File: config.mk
export PLATFORM = ihp-sg13g2
export DESIGN_NAME = mc_control
export DESIGN_NICKNAME = d
export VERILOG_FILES = /design/src/rtl/mc_defs.sv /design/src/rtl/mc_opclass.sv /design/src/rtl/mc_control.sv
export SDC_FILE = /design/constraint.sdc
export NUM_CORES = 1
export LEC_CHECK = 0
export BUFFER_PORTS_ARGS = -buffer_cell sg13g2_buf_2
export CELL_PAD_IN_SITES_DETAIL_PLACEMENT = 1
export CELL_PAD_IN_SITES_GLOBAL_PLACEMENT = 2
export CORE_MARGIN = 25
export CORE_UTILIZATION = 30
export CTS_BUF_LIST = sg13g2_buf_4 sg13g2_buf_8 sg13g2_buf_16
export CTS_CLUSTER_DIAMETER = 50
export DETAILED_ROUTE_END_ITERATION = 8
export PLACE_DENSITY = 0.83
export SYNTH_ARGS = -nofsm -noshare
export SYNTH_HDL_FRONTEND = slang
export SYNTH_SLANG_ARGS = --single-unit
File: constraint.sdc
create_clock -name clk -period 1 [get_ports clk]
set_input_delay 0 -clock clk [delete_from_list [all_inputs] [get_ports clk]]
set_output_delay 0 -clock clk [all_outputs]
set_load 0.02 [all_outputs]
File: src/rtl/mc_defs.sv
// ---------------------------------------------------------------------------
// mc_defs -- shared definitions for the multicycle MIPS control unit.
// Contents: FSM state codes, primary opcode constants (also used by the
// single-cycle decoder), opcode class codes, and the ALUOp / ALUSrcB /
// PCSource encodings. No ports; imported with "import mc_defs::*;".
// ---------------------------------------------------------------------------
package mc_defs;

    typedef enum logic [3:0] {
        S_FETCH  = 4'd0,
        S_DECODE = 4'd1,
        S_MEMADR = 4'd2,
        S_MEMRD  = 4'd3,
        S_MEMWB  = 4'd4,
        S_MEMWR  = 4'd5,
        S_REXEC  = 4'd6,
        S_ALUWB  = 4'd7,
        S_BRANCH = 4'd8,
        S_IEXEC  = 4'd9,
        S_JUMP   = 4'd10,
        S_JAL    = 4'd11
    } state_t;

    // Primary opcodes (instruction[31:26])
    localparam logic [5:0] OP_RTYPE = 6'b000000;
    localparam logic [5:0] OP_J     = 6'b000010;
    localparam logic [5:0] OP_JAL   = 6'b000011;
    localparam logic [5:0] OP_BEQ   = 6'b000100;
    localparam logic [5:0] OP_BNE   = 6'b000101;
    localparam logic [5:0] OP_ADDI  = 6'b001000;
    localparam logic [5:0] OP_SLTI  = 6'b001010;
    localparam logic [5:0] OP_SLTIU = 6'b001011;
    localparam logic [5:0] OP_ANDI  = 6'b001100;
    localparam logic [5:0] OP_ORI   = 6'b001101;
    localparam logic [5:0] OP_XORI  = 6'b001110;
    localparam logic [5:0] OP_LUI   = 6'b001111;
    localparam logic [5:0] OP_LW    = 6'b100011;
    localparam logic [5:0] OP_SW    = 6'b101011;

    // Opcode classes; CLS_NONE (0) doubles as "illegal" and the reset value.
    typedef enum logic [3:0] {
        CLS_NONE   = 4'd0,
        CLS_LW     = 4'd1,
        CLS_SW     = 4'd2,
        CLS_RTYPE  = 4'd3,
        CLS_BEQ    = 4'd4,
        CLS_BNE    = 4'd5,
        CLS_J      = 4'd6,
        CLS_JAL    = 4'd7,
        CLS_IADD   = 4'd8,
        CLS_ILOGIC = 4'd9,
        CLS_ISLT   = 4'd10
    } opclass_t;

    // ALUOp classes
    localparam logic [1:0] ALUOP_ADD   = 2'b00;
    localparam logic [1:0] ALUOP_SUB   = 2'b01;
    localparam logic [1:0] ALUOP_FUNCT = 2'b10;
    localparam logic [1:0] ALUOP_SLT   = 2'b11;

    // ALU B operand select
    localparam logic [1:0] SRCB_REG   = 2'b00;
    localparam logic [1:0] SRCB_FOUR  = 2'b01;
    localparam logic [1:0] SRCB_IMM   = 2'b10;
    localparam logic [1:0] SRCB_SHIMM = 2'b11;

    // Next-PC select
    localparam logic [1:0] PCSRC_ALU    = 2'b00;
    localparam logic [1:0] PCSRC_ALUOUT = 2'b01;
    localparam logic [1:0] PCSRC_JUMP   = 2'b10;

    // ALUOp for an immediate-class instruction; 00 for every other class.
    function automatic logic [1:0] imm_aluop(input opclass_t cls);
        case (cls)
            CLS_ILOGIC: imm_aluop = ALUOP_FUNCT;
            CLS_ISLT:   imm_aluop = ALUOP_SLT;
            default:    imm_aluop = ALUOP_ADD;
        endcase
    endfunction

endpackage

File: src/rtl/mc_opclass.sv
// ---------------------------------------------------------------------------
// mc_opclass -- combinational decode of the 6-bit primary opcode into an
// instruction class used by the multicycle control FSM.
// Ports:
//   opcode  in  6  instruction[31:26]
//   opclass out 4  class code (CLS_NONE for unsupported opcodes)
// ---------------------------------------------------------------------------
module mc_opclass
    import mc_defs::*;
(
    input  logic [5:0] opcode,
    output opclass_t   opclass
);

    // Opcode to class lookup
    always_comb begin
        case (opcode)
            OP_LW:                       opclass = CLS_LW;
            OP_SW:                       opclass = CLS_SW;
            OP_RTYPE:                    opclass = CLS_RTYPE;
            OP_BEQ:                      opclass = CLS_BEQ;
            OP_BNE:                      opclass = CLS_BNE;
            OP_J:                        opclass = CLS_J;
            OP_JAL:                      opclass = CLS_JAL;
            OP_ADDI, OP_LUI:             opclass = CLS_IADD;
            OP_ANDI, OP_ORI, OP_XORI:    opclass = CLS_ILOGIC;
            OP_SLTI, OP_SLTIU:           opclass = CLS_ISLT;
            default:                     opclass = CLS_NONE;
        endcase
    end

endmodule

File: src/rtl/mc_control.sv
// ---------------------------------------------------------------------------
// mc_control -- multicycle MIPS control FSM (Moore outputs).
// Optional feature: define MEM_HANDSHAKE_EN to make FETCH/MEMRD/MEMWR wait for
// mem_ready, with a WAIT_MAX-cycle timeout that sets err and returns to FETCH.
// Without it mem_ready is ignored and no wait counter exists.
// Ports:
//   clk, reset (async, active-high), opcode[5:0], mem_ready
//   PCWrite PCWriteCond IorD MemRead MemWrite IRWrite MemToReg RegDst
//   RegWrite ALUSrcA Link BranchNe           -- 1-bit controls
//   ALUSrcB[1:0] ALUOp[1:0] PCSource[1:0]     -- encoded selects
//   state[3:0] current state, err sticky fault flag
// ---------------------------------------------------------------------------
module mc_control
    import mc_defs::*;
#(
    parameter int WAIT_MAX = 15
) (
    input  logic       clk,
    input  logic       reset,
    input  logic [5:0] opcode,
    input  logic       mem_ready,
    output logic       PCWrite,
    output logic       PCWriteCond,
    output logic       IorD,
    output logic       MemRead,
    output logic       MemWrite,
    output logic       IRWrite,
    output logic       MemToReg,
    output logic       RegDst,
    output logic       RegWrite,
    output logic       ALUSrcA,
    output logic       Link,
    output logic       BranchNe,
    output logic [1:0] ALUSrcB,
    output logic [1:0] ALUOp,
    output logic [1:0] PCSource,
    output logic [3:0] state,
    output logic       err
);

    state_t   state_r;
    opclass_t class_r;
    opclass_t opclass_s;
    logic     err_r;
    logic     mem_state_s;
    logic     mem_stall_s;
    logic     mem_timeout_s;
    logic     fetch_go_s;

    mc_opclass u_opclass (
        .opcode  (opcode),
        .opclass (opclass_s)
    );

    assign mem_state_s = (state_r == S_FETCH) || (state_r == S_MEMRD) ||
                         (state_r == S_MEMWR);

`ifdef MEM_HANDSHAKE_EN
    localparam int CW = $clog2(WAIT_MAX + 1);
    logic [CW-1:0] wait_cnt_r;

    assign mem_stall_s   = mem_state_s && !mem_ready;
    assign mem_timeout_s = mem_stall_s && (wait_cnt_r == CW'(WAIT_MAX - 1));
    assign fetch_go_s    = mem_ready;

    // Consecutive mem_ready-low cycle counter, cleared on progress or timeout
    always_ff @(posedge clk or posedge reset) begin
        if (reset) begin
            wait_cnt_r <= '0;
        end else if (mem_stall_s && !mem_timeout_s) begin
            wait_cnt_r <= wait_cnt_r + CW'(1);
        end else begin
            wait_cnt_r <= '0;
        end
    end
`else
    logic unused_cfg;

    assign mem_stall_s   = 1'b0;
    assign mem_timeout_s = 1'b0;
    assign fetch_go_s    = 1'b1;
    assign unused_cfg    = mem_ready ^ mem_state_s ^ (WAIT_MAX == 0);
`endif

    // State, latched opcode class and sticky error flag
    always_ff @(posedge clk or posedge reset) begin
        if (reset) begin
            state_r <= S_FETCH;
            class_r <= CLS_NONE;
            err_r   <= 1'b0;
        end else if (mem_timeout_s) begin
            state_r <= S_FETCH;
            err_r   <= 1'b1;
        end else if (mem_stall_s) begin
            state_r <= state_r;
        end else begin
            case (state_r)
                S_FETCH:  state_r <= S_DECODE;
                S_DECODE: begin
                    // Dispatch uses the live opcode; later states use class_r.
                    class_r <= opclass_s;
                    case (opclass_s)
                        CLS_LW, CLS_SW:                 state_r <= S_MEMADR;
                        CLS_RTYPE:                      state_r <= S_REXEC;
                        CLS_BEQ, CLS_BNE:               state_r <= S_BRANCH;
                        CLS_J:                          state_r <= S_JUMP;
                        CLS_JAL:                        state_r <= S_JAL;
                        CLS_IADD, CLS_ILOGIC, CLS_ISLT: state_r <= S_IEXEC;
                        default: begin
                            state_r <= S_FETCH;
                            err_r   <= 1'b1;
                        end
                    endcase
                end
                S_MEMADR: state_r <= (class_r == CLS_SW) ? S_MEMWR : S_MEMRD;
                S_MEMRD:  state_r <= S_MEMWB;
                S_REXEC:  state_r <= S_ALUWB;
                S_IEXEC:  state_r <= S_ALUWB;
                default:  state_r <= S_FETCH;
            endcase
        end
    end

    logic       pc_write_s, pc_write_cond_s, iord_s, mem_read_s, mem_write_s;
    logic       ir_write_s, mem_to_reg_s, reg_dst_s, reg_write_s;
    logic       alu_src_a_s, link_s, branch_ne_s;
    logic [1:0] alu_src_b_s, alu_op_s, pc_source_s;

    // Moore output decode from state and latched class
    always_comb begin
        pc_write_s      = 1'b0;
        pc_write_cond_s = 1'b0;
        iord_s          = 1'b0;
        mem_read_s      = 1'b0;
        mem_write_s     = 1'b0;
        ir_write_s      = 1'b0;
        mem_to_reg_s    = 1'b0;
        reg_dst_s       = 1'b0;
        reg_write_s     = 1'b0;
        alu_src_a_s     = 1'b0;
        link_s          = 1'b0;
        branch_ne_s     = 1'b0;
        alu_src_b_s     = SRCB_REG;
        alu_op_s        = ALUOP_ADD;
        pc_source_s     = PCSRC_ALU;
        case (state_r)
            S_FETCH: begin
                mem_read_s  = 1'b1;
                ir_write_s  = fetch_go_s;
                pc_write_s  = fetch_go_s;
                alu_src_b_s = SRCB_FOUR;
            end
            S_DECODE: alu_src_b_s = SRCB_SHIMM;
            S_MEMADR: begin
                alu_src_a_s = 1'b1;
                alu_src_b_s = SRCB_IMM;
            end
            S_MEMRD: begin
                mem_read_s = 1'b1;
                iord_s     = 1'b1;
            end
            S_MEMWB: begin
                reg_write_s  = 1'b1;
                mem_to_reg_s = 1'b1;
            end
            S_MEMWR: begin
                mem_write_s = 1'b1;
                iord_s      = 1'b1;
            end
            S_REXEC: begin
                alu_src_a_s = 1'b1;
                alu_op_s    = ALUOP_FUNCT;
            end
            S_ALUWB: begin
                reg_write_s = 1'b1;
                reg_dst_s   = (class_r == CLS_RTYPE);
                // Immediate classes keep their ALUOp through writeback.
                alu_op_s    = imm_aluop(class_r);
            end
            S_BRANCH: begin
                alu_src_a_s     = 1'b1;
                alu_op_s        = ALUOP_SUB;
                pc_write_cond_s = 1'b1;
                pc_source_s     = PCSRC_ALUOUT;
                branch_ne_s     = (class_r == CLS_BNE);
            end
            S_IEXEC: begin
                alu_src_a_s = 1'b1;
                alu_src_b_s = SRCB_IMM;
                alu_op_s    = imm_aluop(class_r);
            end
            S_JUMP: begin
                pc_write_s  = 1'b1;
                pc_source_s = PCSRC_JUMP;
            end
            S_JAL: begin
                pc_write_s  = 1'b1;
                pc_source_s = PCSRC_JUMP;
                reg_write_s = 1'b1;
                link_s      = 1'b1;
            end
            default: pc_source_s = PCSRC_ALU;
        endcase
    end

    // Write-enables are forced low while reset is held, independent of clk.
    assign PCWrite     = pc_write_s      & ~reset;
    assign PCWriteCond = pc_write_cond_s & ~reset;
    assign MemWrite    = mem_write_s     & ~reset;
    assign RegWrite    = reg_write_s     & ~reset;
    assign IRWrite     = ir_write_s      & ~reset;
    assign IorD        = iord_s;
    assign MemRead     = mem_read_s;
    assign MemToReg    = mem_to_reg_s;
    assign RegDst      = reg_dst_s;
    assign ALUSrcA     = alu_src_a_s;
    assign Link        = link_s;
    assign BranchNe    = branch_ne_s;
    assign ALUSrcB     = alu_src_b_s;
    assign ALUOp       = alu_op_s;
    assign PCSource    = pc_source_s;
    assign state       = state_r;
    assign err         = err_r;

endmodule

# Word level (Yosys, flattened, before mapping)
# Memory sizes are Yosys's and may differ from the RTL's.
# Index checks and enable logic that the tools add are counted.
# word_totals
ff_bits,9
mem_bits_ro,256
wordCells,71
n_memories,1
# op_classes
eq_ne,26
n_mux,19
n_bitwise,7
n_reduce_logical,15
# memory_table
name,depth,word_bits,read_ports,rd_clocked_by_memory_dff,wr,line,rtl
(name not given),64,4,1,0,0,mc_opclass.sv:17,case (opcode)
# op_table
operator,n
4-bit by 3-bit == test with 1-bit output (second input constant),9
4-bit == test (second input constant),9
4-bit by 2-bit == test with 1-bit output (second input constant),6
4-bit one-hot mux with 6 select lines,1
4-bit one-hot mux with 5 select lines,1
2-bit OR reduction,8
1-bit 2-to-1 mux,12
2-bit one-hot mux with 3 select lines,2
10-bit OR reduction,1
3-bit OR reduction,3
4-bit by 1-bit == test with 1-bit output (second input constant),2
2-bit one-hot mux with 2 select lines,2
1-bit AND,5
4-bit logical NOT,1
4-bit OR reduction,1
3-bit 2-to-1 mux,1
1-bit inverter,2
2-bit AND reduction,1

# Logic depth before layout (Yosys ltp)
# Gate-level depths: netlist of run 1.
# An unclocked memory read counts as a cell.
# logic_depth
word_depth,5
depth_mapped,7
depth_no_buf,5

# Modules after synthesis
# From an unflattened synthesis of run 1, not the netlist that was laid out.
# unflattened
hier_cells,120
area_unflattened_um2,1460.4
# by_module_without_submodules
mod,instances,cells_each,area_each_um2,seq_area_each_um2
mc_control,1,99,1259.1,440.9
mc_opclass,1,21,201.4,0.0

# Worst setup path after synthesis of run 1
# Ideal clock, no wire load.
# synth_timing
kind,reg2out
from,"reg state_r[2], in the netlist state[2]"
to,out RegWrite
arrival_time_ps,944
slack_ps,56
path_stages_with_launch,6
path_buffers,1
cell_sequence,dfrbpq_1 -> buf_2 -> nand2b_1 -> nor2_1 -> nor2_1 -> nor2_1
# synth_between
elab_chain_cells,4
# synth_lines
item,line,rtl
from (decl),mc_control.sv:41,state_t state_r;
from (signal assigned),mc_control.sv:95,state_r <= state_r;
from (signal assigned),mc_control.sv:115,S_MEMADR: state_r <= (class_r == CLS_SW) ? S_MEMWR : S_MEMRD;
4-bit by 3-bit == test with 1-bit output / 4-bit == test (equally long branches),mc_control.sv:146,case (state_r)
3-bit OR reduction (no source line) (*),--,
1-bit 2-to-1 mux (*),mc_control.sv:146,
1-bit AND (*),mc_control.sv:210,assign RegWrite = reg_write_s & ~reset;
to (decl),mc_control.sv:30,"output logic RegWrite,"
# Mark *: on every way between the ends. The rest lies on a longest branch, timed or not.

# Final worst setup path of run 1
# layout_timing
from,"reg state_r[2], in the netlist state[2]"
to,out ALUOp[0]
# layout_between
elab_chain_cells,3
# layout_lines
item,line,rtl
4-bit == test / 4-bit by 3-bit == test with 1-bit output (equally long branches),mc_control.sv:146,
2-bit OR reduction (no source line),--,
2-bit one-hot mux with 3 select lines (*),mc_control.sv:146,
to (decl),mc_control.sv:35,"output logic [1:0] ALUOp,"
# Marks and branches as above.

==> results.md, run 1 <==
* Crit path max fanout at 4
* Cell area power density at about 1100 nW/µm²
* Post-Syn Nets at 123
* Htree depth at 1
* Starting DRT DRC Count at 58
* Yosys cell types at 28
* # diodes at 0
* Clk_skew at 0.00331 ns
* Final setup violation count at 0
* Worst Setup Start Kind: flip-flop
* Syn Std Cell Area at 1520 µm²
* LEAKAGE at 165 nW
* R2R cell count at 5
* DRT Wirelength at 4190 µm
* Layout cell share with drive strength beyond 1 at 0.382
* Initial Util at 0.316
* Setup_tns at 0 ns
* TritonCTS clock tree: done
* Vias in the first global route at 977
* Area grow syn2layout at 30.6%
* Worst slew margin at 0.877
* Fin crit period at 0.968 ns
* Clk sink count at 9
* Hold Crit Class: input pin to flip-flop
* CP arrival at 0.97 ns
* FF-to-FF Start: state[2]$_DFF_PP0_
* Hold slack at 0.0797 ns
* Post-DR wirelength/cell at 25.4 µm
* Routed Antenna Nets at 0
* Vias per cell at 5.67
* Critical path's slowest cell: dfrbpq_2
* Outcome: complete, no violations
* Sequential cell area at 448 µm²
* Post-layout util at 0.413
* I/O Buffers at 30
* Area of the multi-input gates at approximately 950 µm²
* Full die area at 14700 µm²
* Tap cell count at 0
* Root buf cell: buf_4
* Mapped Cells at 114
* Fmax at between 1 and 1.5 GHz
* Synth warn at 1
* Hold EP: class_r[0]$_DFFE_PP0P_
* Pin count of the biggest net entering global routing at 9
* Via Count at 936
* Crit Path Category: flip-flop to output pin
* Core ar. at 4800 µm²
* Min-Delay Startpoint: opcode[4]
* Reg2reg setup slack at 0.06 ns
* Total chip power at between 2 and 2.5 mW
* Sequential area share after synthesis at 0.290
* Fin crit share at 0.968
* Max-slew violation count at 0
* Nets at 175
* DP Wirelength at 3380 µm
* R2R Path End: class_r[0]$_DFFE_PP0P_
* First-pass GRT wire length at approximately 6200 µm
* Critical path endpoint category: output pin
* Cell breakdown of the critical path: nand2b_2 -> o21ai_1 -> and4_1 -> nand3b_1 -> nand2_1 -> buf_2
* Clk buf depth at 2
* Final hold vios at 0
* Routability cong. at ~0.54
* Num CTS Buffers at 3
* Die Wd at between 100 and 150 µm
* Max rail drop VDD at 4.66 mV
* Later-pin clock latency in the skew report at 0.17 ns
* CP required at 1.00 ns
* Initial antenna violation count at 0
* Final worst slack at 0.0321 ns
* Height of the die at roughly 120 µm
* Aggregate global routing overflow at 0
* Max-fanout violation count at 0
* Row count at 18
* Drc violations at 0
* 1st-pass router iterations at 4
* Max cap viols at 0
* Total track usage at 0.0378
* Crit path max-delay family: simple AND/OR/NAND/NOR gates
* Flops & latches, synth at 9
* RSZ-0062 raised after global routing: yes
* FILL cells at 385
* Crit path largest cell delay at 0.20 ns
* I/O pin cnt at 32
* Setup Slack @ Placement at 0.0567 ns
* Post-Syn Area per Cell at 13.3 µm²
* Worst path bufs/invs at 1
* Worst-margin pin slew at 0.309 ns
* Clock-pin slew on the worst setup and hold paths at 0.04 ns
* Hold path depth at 3
stage by stage:
stage / std cells / cell area, µm²
detailed placement: 151 / 1770
global placement: 151 / 1770
finish: 165 / 1980
floorplan: 114 / 1520
global route: 165 / 1980
CTS: 159 / 1860
flip-flops by register name, indices dropped and copies added (netlist names):
name	count
err	1
state	4
class_r	4
where the power goes:
group          internal (mW)  switching [mW]
Clock                  0.113          0.0789
Combinational          0.527           0.682
Sequential             0.651          0.0834
synthesized netlist by cell type, drive strengths merged:
| library cell | instances | share of area |
|---|---|---|
| nor2 | 11 | 0.053 |
| a22oi | 1 | 0.0071 |
| inv | 9 | 0.035 |
| nand2b | 6 | 0.043 |
| a21oi | 8 | 0.051 |
| xor2 | 2 | 0.019 |
| and4 | 1 | 0.0096 |
| nor4 | 4 | 0.036 |
| nand3b | 6 | 0.050 |
| xnor2 | 2 | 0.019 |
| buf | 7 | 0.084 |
| nor3 | 14 | 0.088 |
| a21o | 6 | 0.050 |
| or2 | 5 | 0.030 |
| nand3 | 1 | 0.0060 |
| a221oi | 1 | 0.0096 |
| o21ai | 9 | 0.054 |
| dfrbpq | 9 | 0.29 |
| nand2 | 8 | 0.038 |
| or4 | 1 | 0.0096 |
| nor2b | 3 | 0.018 |
worst register-to-register path, stage delays in order (launching register included):
cell,delay (ns)
dfrbpq_2,0.20
buf_2,0.08
or2_1,0.15
or2_2,0.17
buf_2,0.10
a21o_1,0.12
routing by layer:
layer / wire (µm) / track usage / part of all wire
Metal5: 0 / 0 / 0
Metal4: 21 / 0 / 0.0050
Metal3: 1820 / 0.0566 / 0.44
Metal2: 2340 / 0.0994 / 0.56
final cells by class:
cell class | count | share of cell area
Clock buffer | 3 | 0.0220
Clock inverter | 1 | 0.00274
Inverter | 9 | 0.0265
Multi-Input combinational cell | 89 | 0.478
Sequential cell | 9 | 0.226
Timing Repair Buffer | 54 | 0.244
timing repair:
item                       4_1_cts  5_1_grt
setup endpoints to repair        8       12
gates resized for setup          6       18
hold buffers                     0        0
setup buffers                    4        6
pin swaps                        2        5
worst max path at each step:
stage / start / end / slack [ns] / depth (start not counted)
2_1_floorplan: state[2]$_DFF_PP0_ / RegWrite / 0.06 / 5
3_3_place_gp: class_r[2]$_DFFE_PP0P_ / state[1]$_DFF_PP0_ / 0.09 / 5
3_5_place_dp: class_r[2]$_DFFE_PP0P_ / state[1]$_DFF_PP0_ / 0.06 / 5
4_1_cts: state[1]$_DFF_PP0_ / PCWrite / -0.01 / 6
5_1_grt: state[2]$_DFF_PP0_ / ALUOp[0] / -0.04 / 6
6_report: state[2]$_DFF_PP0_ / ALUOp[0] / 0.03 / 6
cell usage in the layout, fill, tap and decap left out, types with 5 or more instances in the layout:
| master | n |
|---|---|
| buf_2 | 38 |
| buf_1 | 14 |
| nor3_1 | 10 |
| nor2_1 | 10 |
| o21ai_1 | 9 |
| inv_1 | 8 |
| a21oi_1 | 7 |
| nand3b_1 | 6 |
| nand2_1 | 6 |
| a21o_1 | 6 |
| dfrbpq_1 | 5 |
cell families (layout without fill, tap and decap cells):
logic type | after synthesis | after routing | synth area share
AOI/OAI and AO/OA | 25 | 25 | 0.172
xor gates and xnor gates | 4 | 4 | 0.0382
buffers and inverters | 16 | 67 | 0.118
DFF | 9 | 9 | 0.290
and+or+nand+nor | 60 | 60 | 0.381
Note: power is estimated with default switching activity, not from simulation.
==> run 2, diff against run 1 <==
--- a/config.mk
+++ b/config.mk
@@ -14,4 +14,5 @@
 export CTS_CLUSTER_DIAMETER = 50
 export DETAILED_ROUTE_END_ITERATION = 8
+export HOLD_SLACK_MARGIN = 0.15
 export PLACE_DENSITY = 0.83
 export SYNTH_ARGS = -nofsm -noshare
==> constraint.sdc (replaced) <==
create_clock -name clk -period 1 [get_ports clk]
set_input_delay 0 -clock clk [delete_from_list [all_inputs] [get_ports clk]]
set_output_delay 0 -clock clk [all_outputs]
set_load 0.01 [all_outputs]
==> run 2 against run 1 <==
Net effect:
- worst setup slack worse by 0.030 ns
- hold slack better by 0.057 ns
- final cell count increased by 0.61%
- die area did not move
- register-to-register slack hardly changed
- power down 6.4%
==> results.md, run 2 (synthesis results as in run 1) <==
* CP required at 1.00 ns
* Area of the multi-input gates at 945 µm²
* Vias in the first global route at 976
* Critical path endpoint category: output pin
* Min-Delay Startpoint: opcode[5]
* Nets at between 150 and 200
* Initial antenna violation count at 0
* Setup_tns at 0 ns
* DRT Wirelength at 4120 µm
* Pin count of the biggest net entering global routing at 9
* Htree depth at 1
* Setup Slack @ Placement at 0.0567 ns
* 1st-pass router iterations at 4
* Clk buf depth at 2
* Tap cell count at 0
* Worst-margin pin slew at 0.216 ns
* Aggregate global routing overflow at 0
* Vias per cell at roughly 5.6
* R2R Path End: state[1]$_DFF_PP0_
* Area grow syn2layout at 34.2%
* Layout cell share with drive strength beyond 1 at 0.355
* Drc violations at 0
* Worst slew margin at 0.914
* Total track usage at 0.0381
* Core ar. at 4800 µm²
* R2R cell count at 6
* LEAKAGE at 164 nW
* TritonCTS clock tree: done
* Fin crit period at 0.998 ns
* Later-pin clock latency in the skew report at between 0.15 and 0.2 ns
* Fmax at 1.00 GHz
* Root buf cell: buf_4
* FILL cells at around 370
* Initial Util at 0.316
* Cell area after layout at a little over 2000 µm²
* Max cap viols at 0
* Routed Antenna Nets at 0
* Post-DR wirelength/cell at roughly 25 µm
* Full die area at ~15000 µm²
* Hold path depth at 4
* # diodes at 0
* Commonest non-fill, non-tap cell in the layout: buf_2
* Final worst slack at 0.00237 ns
* Sequential cell area at around 450 µm²
* FF-to-FF Start: state[3]$_DFF_PP0_
* Hold EP: class_r[3]$_DFFE_PP0P_
* Worst Setup Start Kind: flip-flop
* Clk sink count at 9
* Via Count at 929
* Final hold vios at 0
* DP Wirelength at between 3000 and 4000 µm
* Hold Crit Class: input pin to flip-flop
* Clock-pin slew on the worst setup and hold paths at 0.04 ns
* Die Wd at approximately 120 µm
* Max rail drop VDD at 5.11 mV
* Max-fanout violation count at 0
* Max-slew violation count at 0
* Routability cong. at 0.538
* CP arrival at 1.00 ns
* Starting DRT DRC Count at 48
* Crit Path Category: flip-flop to output pin
* Crit path max fanout at 4
* Num CTS Buffers at 3
* Cell area power density at 980 nW/µm²
* Height of the die at 121 µm
* Outcome: complete, no violations
* Row count at 18
* Fin crit share at 0.998
* Final setup violation count at 0
* First-pass GRT wire length at 6290 µm
* Most frequent cells in the layout: buf_2 (33), buf_1 (15), nor3_1 (11), nor2_1 (11), o21ai_1 (9)
* Dpl cell area at 1770 µm²
* Clk_skew at roughly 0.0040 ns
* I/O pin cnt at 32
* I/O Buffers at 30
* RSZ-0062 raised after global routing: yes
* Reg2reg setup slack at 0.07 ns
[run 2: where the power goes]
part           internal [mW]  switching [mW]  total, mW
clock                  0.113          0.0837      0.197
combinational          0.505           0.574       1.08
sequential             0.647          0.0747      0.721
total                   1.26           0.733       2.00
[run 2: layer usage]
| layer | part of all wire | wire length, µm | track usage | vias up |
|---|---|---|---|---|
| Metal4 | 0.0024 | 10 | 0 | 0 |
| Metal5 | 0 | 0 | 0 | - |
| Metal1 | - | - | - | 502 |
| Metal3 | 0.46 | 1900 | 0.0604 | 6 |
| Metal2 | 0.54 | 2210 | 0.0961 | 421 |
[run 2: final cells by class]
cell class	instances	share of cell area
multi-input cells	89	0.464
repair buffers	55	0.266
flip-flops and latches	9	0.219
inverters	9	0.0267
clock buffers	3	0.0214
clock inverters	1	0.00267
[run 2: worst max-delay path by stage]
stage	from	end	slack [ns]	cells past startpoint
5_1_grt	state[1]$_DFF_PP0_	ALUOp[0]	-0.06	7
3_3_place_gp	state[3]$_DFF_PP0_	ALUOp[0]	0.09	7
4_1_cts	state[1]$_DFF_PP0_	BranchNe	0.002	5
6_report	state[1]$_DFF_PP0_	ALUOp[0]	0.002	7
2_1_floorplan	state[1]$_DFF_PP0_	class_r[0]$_DFFE_PP0P_	0.14	5
3_5_place_dp	class_r[2]$_DFFE_PP0P_	state[1]$_DFF_PP0_	0.06	5
[run 2: critical path, stage by stage (launching register included)]
cell and delay, ns:
dfrbpq_2 0.22, buf_8 0.09, nand3b_1 0.08, o21ai_1 0.05, and4_1 0.17, nand3b_1 0.08, nand2_1 0.05, buf_2 0.09
[run 2: repair_timing]
item,in CTS,in global routing
hold endpoints to repair,4,0
setup buffers,2,6
hold buffers,3,0
pin swaps,1,0
endpoints found under the setup margin,6,12
gates resized for setup,8,13
[run 2: metrics by stage]
step | instances | hold slack [ns] | power [mW] | utilization
5_1_grt | 166 | 0.152 | 2.16 | 0.424
3_3_place_gp | 151 | 0.217 | 1.64 | 0.368
2_1_floorplan | 114 | 0.0376 | 1.37 | -
4_1_cts | 160 | 0.152 | 1.91 | 0.397
6_report | 166 | 0.137 | 2.00 | 0.424
3_5_place_dp | 151 | 0.221 | 1.67 | 0.368
